**src/rtl/k12a_pkg.sv**
```systemverilog
// Shared k12a types: ACU operand selects, requester op codes and the ACU
// sequencer state encoding, plus the op-to-operand decode helpers.
package k12a_pkg;

  typedef enum logic [1:0] {
    PC_OP_NEXT = 2'd0,
    PC_OP_SKIP = 2'd1,
    PC_OP_PREV = 2'd2,
    PC_OP_REL  = 2'd3
  } pc_op_t;

  typedef enum logic {
    CD_OP_INC = 1'b0,
    CD_OP_DEC = 1'b1
  } cd_op_t;

  typedef enum logic {
    ACU_IN1_PC = 1'b0,
    ACU_IN1_CD = 1'b1
  } acu_input1_sel_t;

  typedef enum logic [1:0] {
    ACU_IN2_ONE        = 2'd0,
    ACU_IN2_TWO        = 2'd1,
    ACU_IN2_MINUS_ONE  = 2'd2,
    ACU_IN2_REL_OFFSET = 2'd3
  } acu_input2_sel_t;

  typedef enum logic [1:0] {
    IDLE     = 2'd0,
    WAIT_BUS = 2'd1,
    DRIVE    = 2'd2,
    COMMIT   = 2'd3
  } acu_seq_state_t;

  function automatic acu_input2_sel_t pc_op_input2(input pc_op_t op);
    case (op)
      PC_OP_NEXT: return ACU_IN2_ONE;
      PC_OP_SKIP: return ACU_IN2_TWO;
      PC_OP_PREV: return ACU_IN2_MINUS_ONE;
      default:    return ACU_IN2_REL_OFFSET;
    endcase
  endfunction

  // Decrement is an add of FFFF; the ACU wraps modulo 2^16.
  function automatic acu_input2_sel_t cd_op_input2(input cd_op_t op);
    return (op == CD_OP_DEC) ? ACU_IN2_MINUS_ONE : ACU_IN2_ONE;
  endfunction

endpackage

```
**src/rtl/k12a_acu_arbiter.sv**
```systemverilog
// Two-way PC/CD arbiter: round-robin on "port not served last", or fixed
// PC priority. With no valid request the grant rests on the PC port.
module k12a_acu_arbiter #(
  parameter bit ROUND_ROBIN = 1'b1
) (
  input  logic clock,
  input  logic reset,
  input  logic pc_valid,
  input  logic cd_valid,
  input  logic accept,
  output logic grant_cd
);

  logic prefer_cd_reg;

  always_comb begin
    grant_cd = 1'b0;
    if (pc_valid && cd_valid) begin
      grant_cd = ROUND_ROBIN && prefer_cd_reg;
    end else if (cd_valid) begin
      grant_cd = 1'b1;
    end
  end

  always_ff @(posedge clock) begin
    if (reset) begin
      prefer_cd_reg <= 1'b0;
    end else if (accept && ROUND_ROBIN) begin
      prefer_cd_reg <= !grant_cd;
    end
  end

endmodule

```
**src/rtl/k12a_acu_sequencer.sv**
```systemverilog
// ACU controller: arbitrates PC/CD requests, then sequences each op through
// wait-for-bus, drive/settle and commit, issuing the destination load strobe.
module k12a_acu_sequencer
  import k12a_pkg::*;
#(
  parameter int unsigned SETTLE_CYCLES = 1,
  parameter bit          ROUND_ROBIN   = 1'b1
) (
  input  logic            clock,
  input  logic            reset,
  input  logic            pc_req_valid,
  input  pc_op_t          pc_req_op,
  output logic            pc_req_ready,
  output logic            pc_done,
  input  logic            cd_req_valid,
  input  cd_op_t          cd_req_op,
  output logic            cd_req_ready,
  output logic            cd_done,
  input  logic            bus_grant,
  output acu_input1_sel_t acu_input1_sel,
  output acu_input2_sel_t acu_input2_sel,
  output logic            acu_load,
  output logic            pc_load,
  output logic            cd_load,
  output logic            busy
);

  localparam logic [2:0] SETTLE_LAST = 3'(SETTLE_CYCLES - 1);

  acu_seq_state_t  state_reg, state_next;
  logic [2:0]      settle_cnt_reg, settle_cnt_next;
  logic            is_cd_reg, is_cd_next;
  acu_input1_sel_t sel1_reg, sel1_next;
  acu_input2_sel_t sel2_reg, sel2_next;
  logic            grant_cd;
  logic            accept_cd;
  logic            accept;

  k12a_acu_arbiter #(
    .ROUND_ROBIN(ROUND_ROBIN)
  ) u_arbiter (
    .clock   (clock),
    .reset   (reset),
    .pc_valid(pc_req_valid),
    .cd_valid(cd_req_valid),
    .accept  (accept),
    .grant_cd(grant_cd)
  );

  always_comb begin
    pc_req_ready = 1'b0;
    cd_req_ready = 1'b0;
    if (state_reg == IDLE && !reset) begin
      cd_req_ready = grant_cd;
      pc_req_ready = !grant_cd;
    end
  end

  assign accept_cd      = cd_req_valid && cd_req_ready;
  assign accept         = accept_cd || (pc_req_valid && pc_req_ready);
  assign busy           = (state_reg != IDLE);
  assign acu_input1_sel = sel1_reg;
  assign acu_input2_sel = sel2_reg;

  always_comb begin
    state_next      = state_reg;
    settle_cnt_next = settle_cnt_reg;
    is_cd_next      = is_cd_reg;
    sel1_next       = sel1_reg;
    sel2_next       = sel2_reg;
    acu_load        = 1'b0;
    pc_load         = 1'b0;
    cd_load         = 1'b0;
    pc_done         = 1'b0;
    cd_done         = 1'b0;
    case (state_reg)
      IDLE: begin
        if (accept) begin
          is_cd_next      = accept_cd;
          settle_cnt_next = 3'd0;
          if (accept_cd) begin
            sel1_next = ACU_IN1_CD;
            sel2_next = cd_op_input2(cd_req_op);
          end else begin
            sel1_next = ACU_IN1_PC;
            sel2_next = pc_op_input2(pc_req_op);
          end
          state_next = bus_grant ? DRIVE : WAIT_BUS;
        end
      end
      WAIT_BUS: begin
        if (bus_grant) begin
          state_next      = DRIVE;
          settle_cnt_next = 3'd0;
        end
      end
      DRIVE: begin
        acu_load = 1'b1;
        // Losing the bus mid-settle restarts the full settle window.
        if (!bus_grant) begin
          state_next      = WAIT_BUS;
          settle_cnt_next = 3'd0;
        end else if (settle_cnt_reg == SETTLE_LAST) begin
          state_next = COMMIT;
        end else begin
          settle_cnt_next = settle_cnt_reg + 3'd1;
        end
      end
      COMMIT: begin
        acu_load   = 1'b1;
        pc_load    = !is_cd_reg;
        cd_load    = is_cd_reg;
        pc_done    = !is_cd_reg;
        cd_done    = is_cd_reg;
        state_next = IDLE;
      end
      default: state_next = IDLE;
    endcase
  end

  always_ff @(posedge clock) begin
    if (reset) begin
      state_reg      <= IDLE;
      settle_cnt_reg <= 3'd0;
      is_cd_reg      <= 1'b0;
      sel1_reg       <= ACU_IN1_PC;
      sel2_reg       <= ACU_IN2_ONE;
    end else begin
      state_reg      <= state_next;
      settle_cnt_reg <= settle_cnt_next;
      is_cd_reg      <= is_cd_next;
      sel1_reg       <= sel1_next;
      sel2_reg       <= sel2_next;
    end
  end

endmodule

```
**config.mk**
```make
export PLATFORM = asap7
export DESIGN_NAME = k12a_acu_sequencer
export DESIGN_NICKNAME = d
export VERILOG_FILES = /design/src/rtl/k12a_pkg.sv /design/src/rtl/k12a_acu_arbiter.sv /design/src/rtl/k12a_acu_sequencer.sv
export SDC_FILE = /design/constraint.sdc
export NUM_CORES = 1
export LEC_CHECK = 0
export ABC_AREA = 1
export BUFFER_PORTS_ARGS = -buffer_cell BUFx2_ASAP7_75t_R
export CAP_MARGIN = 20
export CORE_MARGIN = 0.5
export CORE_UTILIZATION = 34
export CORNER = TC
export CTS_CLUSTER_SIZE = 25
export DETAILED_ROUTE_END_ITERATION = 8
export PLACE_DENSITY = 0.63
export SETUP_SLACK_MARGIN = 10.0
export SKIP_CTS_REPAIR_TIMING = 1
export SYNTH_ARGS = -nofsm -noshare
export SYNTH_HDL_FRONTEND = slang
export SYNTH_HIERARCHICAL = 1
export SYNTH_MINIMUM_KEEP_SIZE = 0
export SYNTH_SLANG_ARGS = --single-unit
```
**constraint.sdc**
```tcl
# times in ps, capacitances in fF
create_clock -name clock -period 350 [get_ports clock]
set_input_delay 17.5 -clock clock [delete_from_list [all_inputs] [get_ports clock]]
set_output_delay 17.5 -clock clock [all_outputs]
set_load 10 [all_outputs]
```
* Word-level counts from Yosys, hierarchy flattened *
Index checks and enable logic that the tools add are counted.

operators by class
  add/sub/neg operators = 1
  reductions and logical operators = 17
  eq/ne operators = 9
  mux-type cells = 22

operator list
  kind                   number
  $mux W2                7
  $mux W3                4
  $pmux W3 S3            1
  $mux W1                8
  $pmux W2 S4            1
  $eq A2 B2 Y1 const B   3
  $ne A3 B3 Y1 const B   2
  $pmux W2 S3            1
  $eq A2 B1 Y1 const B   2
  $logic_and A1 B1 Y1    4
  $logic_not A2 Y1       2
  $ne A2 B2 Y1 const B   2
  $reduce_and A4 Y1      1
  $add A3 B1 Y3 const B  1
  $logic_not A1 Y1       3
  $logic_not A3 Y1       1
  $reduce_and A3 Y1      1
  $reduce_bool A3 Y1     1
  $reduce_and A2 Y1      1
  $reduce_bool A2 Y1     1
  $reduce_or A2 Y1       1
  $logic_or A1 B1 Y1     1

word-level totals
  input port bits = 8
  word-level logic and storage cells = 55
  flip-flop bits (word level) = 10

* Logic depth before layout (Yosys ltp) *
Gate-level depths: netlist (run 1).

  depth after elaboration = 8
  mapped depth = 8
  depth with buffers taken out = 8

* Modules after synthesis *
Netlist (run 1), hierarchy kept.

by module, submodules not included
  module              sequential area each (µm²)  cells an instance  times used  area each (µm²)
  k12a_acu_sequencer  2.333                       70                 1           8.471
  k12a_acu_arbiter    0.292                       7                  1           0.787

* Worst setup path before layout (run 1) *
OpenSTA, ideal clock, no wires.

  path kind = reg2reg
  from = register state_reg[1]
  to = register settle_cnt_reg[0]
  clock period less this slack = 275.8 ps
  required time = 329.6 ps
  data arrival time = 255.4 ps
  setup slack = 74.2 ps
  stages on the path, launching flop included = 8
  path buffers = 0
  path through = DFFHQNx1 -> NAND2x2 -> NOR2x2 -> NAND3x2 -> NAND2x2 -> OAI21x1 -> OAI21x1 -> NOR2x2

on the way
  cells in the longest elaborated chain, start to end = 7

ends and longest elaborated chain
  element                                 line                                                RTL
  from (decl)                             k12a_acu_sequencer.sv:30                            acu_seq_state_t state_reg, state_next;
  from (signal assigned)                  k12a_acu_sequencer.sv:129                           state_reg <= state_next;
  $logic_not A2 Y1 (*)                    k12a_acu_sequencer.sv:53                            if (state_reg == IDLE && !reset) begin
  $logic_and A1 B1 Y1 (*)                 k12a_acu_sequencer.sv:53
  $mux W1                                 k12a_acu_sequencer.sv:53
  $logic_and A1 B1 Y1 (on tied branches)  k12a_acu_sequencer.sv:59, k12a_acu_sequencer.sv:60
  $logic_or A1 B1 Y1 (*)                  k12a_acu_sequencer.sv:60                            assign accept = accept_cd || (pc_req_valid && pc_req_ready);
  named net accept                        k12a_acu_sequencer.sv:37                            logic accept;
  $ne A2 B2 Y1 (no line) (*)              --
  $reduce_and A4 Y1 (no line) (*)         --
  to (signal assigned)                    k12a_acu_sequencer.sv:130                           settle_cnt_reg <= settle_cnt_next;
  to (decl)                               k12a_acu_sequencer.sv:31                            logic [2:0] settle_cnt_reg, settle_cnt_next;

The timed path passes the listed nets; every way through them passes the cells marked *.
A chain may end at the register's enable or synchronous reset.

* Worst setup path in the final report (run 1) *
  from = register state_reg[0]
  to = register settle_cnt_reg[0]

The elaborated chain is that of the path after synthesis.

==> run summary, run 1 <==
Worst Path Max Fanout: 7
crit path DAT: 287 ps
DRC violations left: 0
Final Util: 44.4%
first-pass GRT wire length: 233 um
DP HPWL: 118 um
worst hold path type: in2reg
most frequent cells in the layout: BUFx2, INVx1, AND2x2, OAI21x1, DFFHQNx1
number of flip-flops in the largest register: 3
Core Box Area: 26.3 um^2
Layout Nets: 105
row count: 19
max cap viols: 0
post-route antenna net violation count: 0
Leak: 9.85 nW
Die Y: 6.22 um
# diodes: 0
die width: 6.22 um
final wirelength: 140 um
DR pass1 iterations: 2
RSZ-0062 raised after global routing: false
Syn Nets: 85
largest net degree at the start of global routing: 8
Starting Density: 35.2%
Clock Skews: 2.42 ps
average cell area after synthesis: 0.120 um^2
Final Cycle Share: 73.3%
Worst Tran Pin Value: 70.5 ps
share of cells above drive strength 1: 44.8%
Max Clk Rate: 3900 MHz
Worst setup SP type: flip-flop
Clock Sinks: 9
GR Overflow Total: 0
io pins: 19
setup TNS: 0 ps
CTS root buffer: BUFx2
H-tree depth: 1
commonest non-fill, non-tap cell in the layout: BUFx2
vias in the first global route: 605
PortBufs: 18
clk buf depth: 2
CTS tree: built
Avg Vias per Cell: 4.88
crit path time final: 257 ps
RePlAce Congestion: 0.473
synthesized instance count: 77
sequential share of the synthesized area: 28.3%
Clock Pin Slew Worst Setup and Hold Paths: 19 ps
final hold violations: 0
Crit path required time: 380 ps
Filler Cell Count: 145
status: finished, final reports clean
die area: 38.7 um^2
Max Slew Vio Count: 0
Synth Register Bits: 9
Setup crit end kind: flip-flop
Crit Path Category: reg2reg
Setup violations, final: 0
worst skew pair latency: 40 ps
maximum ir drop on the vdd rail: 4.10 mV
synth warn: 33
WL/cell: 1.04 um
DRT iter0 DRCs: 7
power per cell area: 10200 nW/um^2
Global Route Usage Sum: 5.15%
synth unique cells: 19
Slew headroom: 78.0%
TritonCTS Buffers: 3
synthesized area: 9.26 um^2
via count: 654
Synth-to-Final Area Change: 26.1%
[area by class of cell]
cell class / count / area, um^2 / share of cell area (%)
sequential: 9 / 2.62 / 22.5
timing repair buffer: 19 / 1.39 / 11.9
multi-input combinational: 50 / 5.63 / 48.2
inverter: 14 / 0.642 / 5.49
tap: 38 / 1.11 / 9.49
clock buffer: 4 / 0.292 / 2.50
[final timing paths]
kind                                         from                 to  slack (ps)  cells past startpoint
worst min-delay path                 pc_req_op[1]  acu_input2_sel[1]         0.5                      3
worst min register to register  acu_input2_sel[1]  acu_input2_sel[1]          67                      3
worst max register to register       state_reg[0]  settle_cnt_reg[0]          93                      7
worst max-delay path                 state_reg[0]  settle_cnt_reg[0]          93                      7
[Yosys cell counts]
cell type	count	area share (%)
INVx1	12	5.7
AND2x2	9	8.5
DFFHQNx1	9	28
OAI21x1	9	11
AOI21x1	6	7.6
NOR2x1	6	5.7
AND3x1	3	2.8
AO21x1	3	2.8
BUFx2	3	2.4
NAND2x1	3	2.8
INVx2	2	1.3
NAND2x2	2	3.1
NAND3x2	2	6.3
NOR2x2	2	3.1
OA21x2	2	2.2
AND2x4	1	1.6
AOI211x1	1	1.9
BUFx6f	1	1.6
OR3x1	1	0.94
[through the flow]
stage	cell area, um^2	instances	hold slack (ps)	total power, mW	setup slack, ps
floorplan	9.26	77	25.0	0.0919	74.2
finish	11.7	134	0.511	0.119	93.3
global placement	11.3	129	44.7	0.0975	93.3
CTS	11.6	133	-1.15	0.120	91.7
global route	11.7	134	0.275	0.123	81.0
detailed placement	11.3	129	44.1	0.0977	87.4
[kinds of logic after synthesis]
group | synth area share [%]
AND/OR/NAND/NOR | 35.0
buffers and inverters | 10.9
flip-flops | 28.3
AO/OA/AOI/OAI | 25.8
[critical path, stage by stage, from the launching register on]
cell	delay, ps
DFFHQNx1	79
NAND2x2	29
NOR2x2	25
NAND3x2	25
NAND2x2	23
OAI21x1	32
OAI21x1	21
NOR2x2	11
[metal layers]
layer	global-route usage [%]	wire [um]	vias up
M1	-	-	276
M2	11.6	57	323
M3	9.06	62	41
M4	1.28	12	14
M5	3.70	7	0
M6	0	0	0
M7	0	0	-
[report_power, final]
part / leakage, nW / internal, mW / switching, mW / total [mW]
Combinational: 7.58 / 0.0193 / 0.0355 / 0.0548
Clock: 0.273 / 0.0115 / 0.0113 / 0.0229
Sequential: 2.00 / 0.0365 / 0.00517 / 0.0417
Total: 9.85 / 0.0673 / 0.0520 / 0.119
Power figures use the tool's default switching activity.
==> run 2: changes to the inputs <==
PLACE_DENSITY = 0.65   (was 0.63)
clock period = 215 ps   (was 350 ps; I/O delays follow)
==> run summary, run 2 (synthesis gave the netlist of run 1 again) <==
Int Pwr: 0.139 mW (was 0.0673 mW)
R2R cell count: 8 (was 7)
Leak: 18.3 nW (was 9.85 nW)
CP Launch Point: state_reg[1] (was state_reg[0])
vias in the first global route: 612 (was 605)
Clock Sinks: 9 (unchanged)
RePlAce Congestion: 0.472 (was 0.473)
Reg-to-Reg Start: state_reg[1] (was state_reg[0])
Comb pwr share: 56.2% (was 45.9%)
Clock Pin Slew Worst Setup and Hold Paths: 20 ps (was 19 ps)
crit path time final: 236 ps (was 257 ps)
CTS tree: built (unchanged)
final hold violations: 0 (unchanged)
Crit path required time: 242 ps (was 380 ps)
DRC violations left: 0 (unchanged)
Clock Skews: 2.58 ps (was 2.42 ps)
worst skew pair latency: 40 ps (about the same)
power per cell area: 15200 nW/um^2 (was 10200 nW/um^2)
Worst Tran Pin Value: 61.5 ps (was 70.5 ps)
Filler Cell Count: 123 (was 145)
via count: 730 (was 654)
die width: 6.22 um (unchanged)
DRT iter0 DRCs: 2 (was 7)
clk buf depth: 2 (unchanged)
WL/cell: 1.13 um (was 1.04 um)
Sw Ratio: 40.3% (was 43.6%)
Core Box Area: 26.3 um^2 (unchanged)
Synth-to-Final Area Change: 66.1% (was 26.1%)
GR Overflow Total: 0 (unchanged)
Starting Density: 35.2% (unchanged)
worst hold path type: in2reg (unchanged)
DP Worst Slack: -13.2 ps (was 87.4 ps)
PortBufs: 18 (unchanged)
io pins: 19 (unchanged)
DR pass1 iterations: 2 (unchanged)
number of flip-flops in the largest register: 3 (unchanged)
# diodes: 0 (unchanged)
crit path to: settle_cnt_reg[0] (unchanged)
sequential power share: 27.8% (was 34.9%)
max cap viols: 0 (unchanged)
Global Route Usage Sum: 5.48% (was 5.15%)
first-pass GRT wire length: 244 um (was 233 um)
Final Worst Setup Slack: -21.2 ps (was 93.3 ps)
post-route cell area: 15.4 um^2 (was 11.7 um^2)
clock power share: 16.0% (was 19.2%)
CTS root buffer: BUFx2 (unchanged)
die area: 38.7 um^2 (unchanged)
Worst setup SP type: flip-flop (unchanged)
Placed Area: 12.5 um^2 (was 11.3 um^2)
Crit Path Category: reg2reg (unchanged)
crit path DAT: 264 ps (was 287 ps)
row count: 19 (unchanged)
final wirelength: 176 um (was 140 um)
Max Slew Vio Count: 0 (unchanged)
maximum ir drop on the vdd rail: 6.21 mV (was 4.10 mV)
cell count of the worst hold path: 4 (was 3)
Worst Path Max Fanout: 4 (was 7)
Slew headroom: 80.8% (was 78.0%)
share of cells above drive strength 1: 60.2% (was 44.8%)
WHS: 4.55 ps (was 0.511 ps)
hold wc startpoint: cd_req_valid (was pc_req_op[1])
Setup crit end kind: flip-flop (unchanged)
Die Y: 6.22 um (unchanged)
post-route antenna net violation count: 0 (unchanged)
status: complete, but fails checks (was finished, final reports clean)
reg-to-reg setup timing slack: -21 ps (was 93 ps)
TritonCTS Buffers: 3 (unchanged)
commonest non-fill, non-tap cell in the layout: BUFx2 (unchanged)
fin cells: 156 (was 134)
RR Endpoint: settle_cnt_reg[0] (unchanged)
Layout Nets: 127 (was 105)
RSZ-0062 raised after global routing: true (was false)
largest net degree at the start of global routing: 8 (unchanged)
DP HPWL: 124 um (was 118 um)
Avg Vias per Cell: 4.68 (was 4.88)
most frequent cells in the layout: BUFx2, BUFx3, INVx1, OAI21x1 (was BUFx2, INVx1, AND2x2, OAI21x1, DFFHQNx1)
H-tree depth: 1 (unchanged)
P_sw: 0.0940 mW (was 0.0520 mW)
failing checks: setup timing
Max Clk Rate: 4230 MHz (was 3900 MHz)
Setup violations, final: 15 (was 0)
Placed Cells: 141 (was 129)
Final Cycle Share: 110% (was 73.3%)
run 2: cell count changes in the layout (fill, tap and decap cells not counted), sizes merged:
cell,delta
BUF,+22
run 2: worst min path at each step:
| stage | to | slack [ps] |
|---|---|---|
| 2_1_floorplan | u_arbiter/prefer_cd_reg | 18 |
| 3_3_place_gp | state_reg[1] | 35 |
| 3_5_place_dp | state_reg[1] | 35 |
| 4_1_cts | state_reg[1] | -9 |
| 5_1_grt | u_arbiter/prefer_cd_reg | 3 |
| 6_report | u_arbiter/prefer_cd_reg | 5 |
run 2: power by group through the flow:
stage / Clock [mW] / Sequential [mW] / Combinational (mW)
floorplan: 0 / 0.0667 / 0.0832
global placement: 0 / 0.0665 / 0.106
detailed placement: 0 / 0.0665 / 0.107
CTS: 0.0376 / 0.0646 / 0.107
global route: 0.0410 / 0.0651 / 0.136
finish: 0.0374 / 0.0649 / 0.131
run 2: area by class of cell:
type | instances | area, um^2 | share of cell area (%)
well taps | 38 | 1.11 | 7.20
multi-input cells | 50 | 5.93 | 38.6
repair buffers | 41 | 4.74 | 30.8
clock buffers | 4 | 0.292 | 1.90
inverters | 14 | 0.671 | 4.36
flip-flops and latches | 9 | 2.64 | 17.2
run 2: layer usage:
metal / wire length [um] / track usage, % / share of wire (%) / up-vias
M1: - / - / - / 321
M2: 64 / 12.5 / 36 / 362
M3: 85 / 10.2 / 48 / 35
M4: 13 / 0.813 / 7.4 / 12
M5: 14 / 3.58 / 8.0 / 0
M6: 0 / 0 / 0 / 0
M7: 0 / 0 / 0 / -
run 2: critical path, cell delays in order, from the launching register on:
cell and delay [ps]:
DFFHQNx2 72, NAND2x2 21, NOR2x2 18, BUFx6f 22, NAND3x2 14, NAND2x2 16, OAI21x1 29, OAI21x1 19
NOR2x2 12
run 2: through the flow:
| stage | util, % | setup TNS, ps | power, mW |
|---|---|---|---|
| 2_1_floorplan | - | -324 | 0.150 |
| 3_3_place_gp | 47.5 | -34.2 | 0.173 |
| 3_5_place_dp | 47.5 | -45.1 | 0.173 |
| 4_1_cts | 48.6 | -229 | 0.209 |
| 5_1_grt | 58.4 | -285 | 0.242 |
| 6_report | 58.4 | -179 | 0.233 |
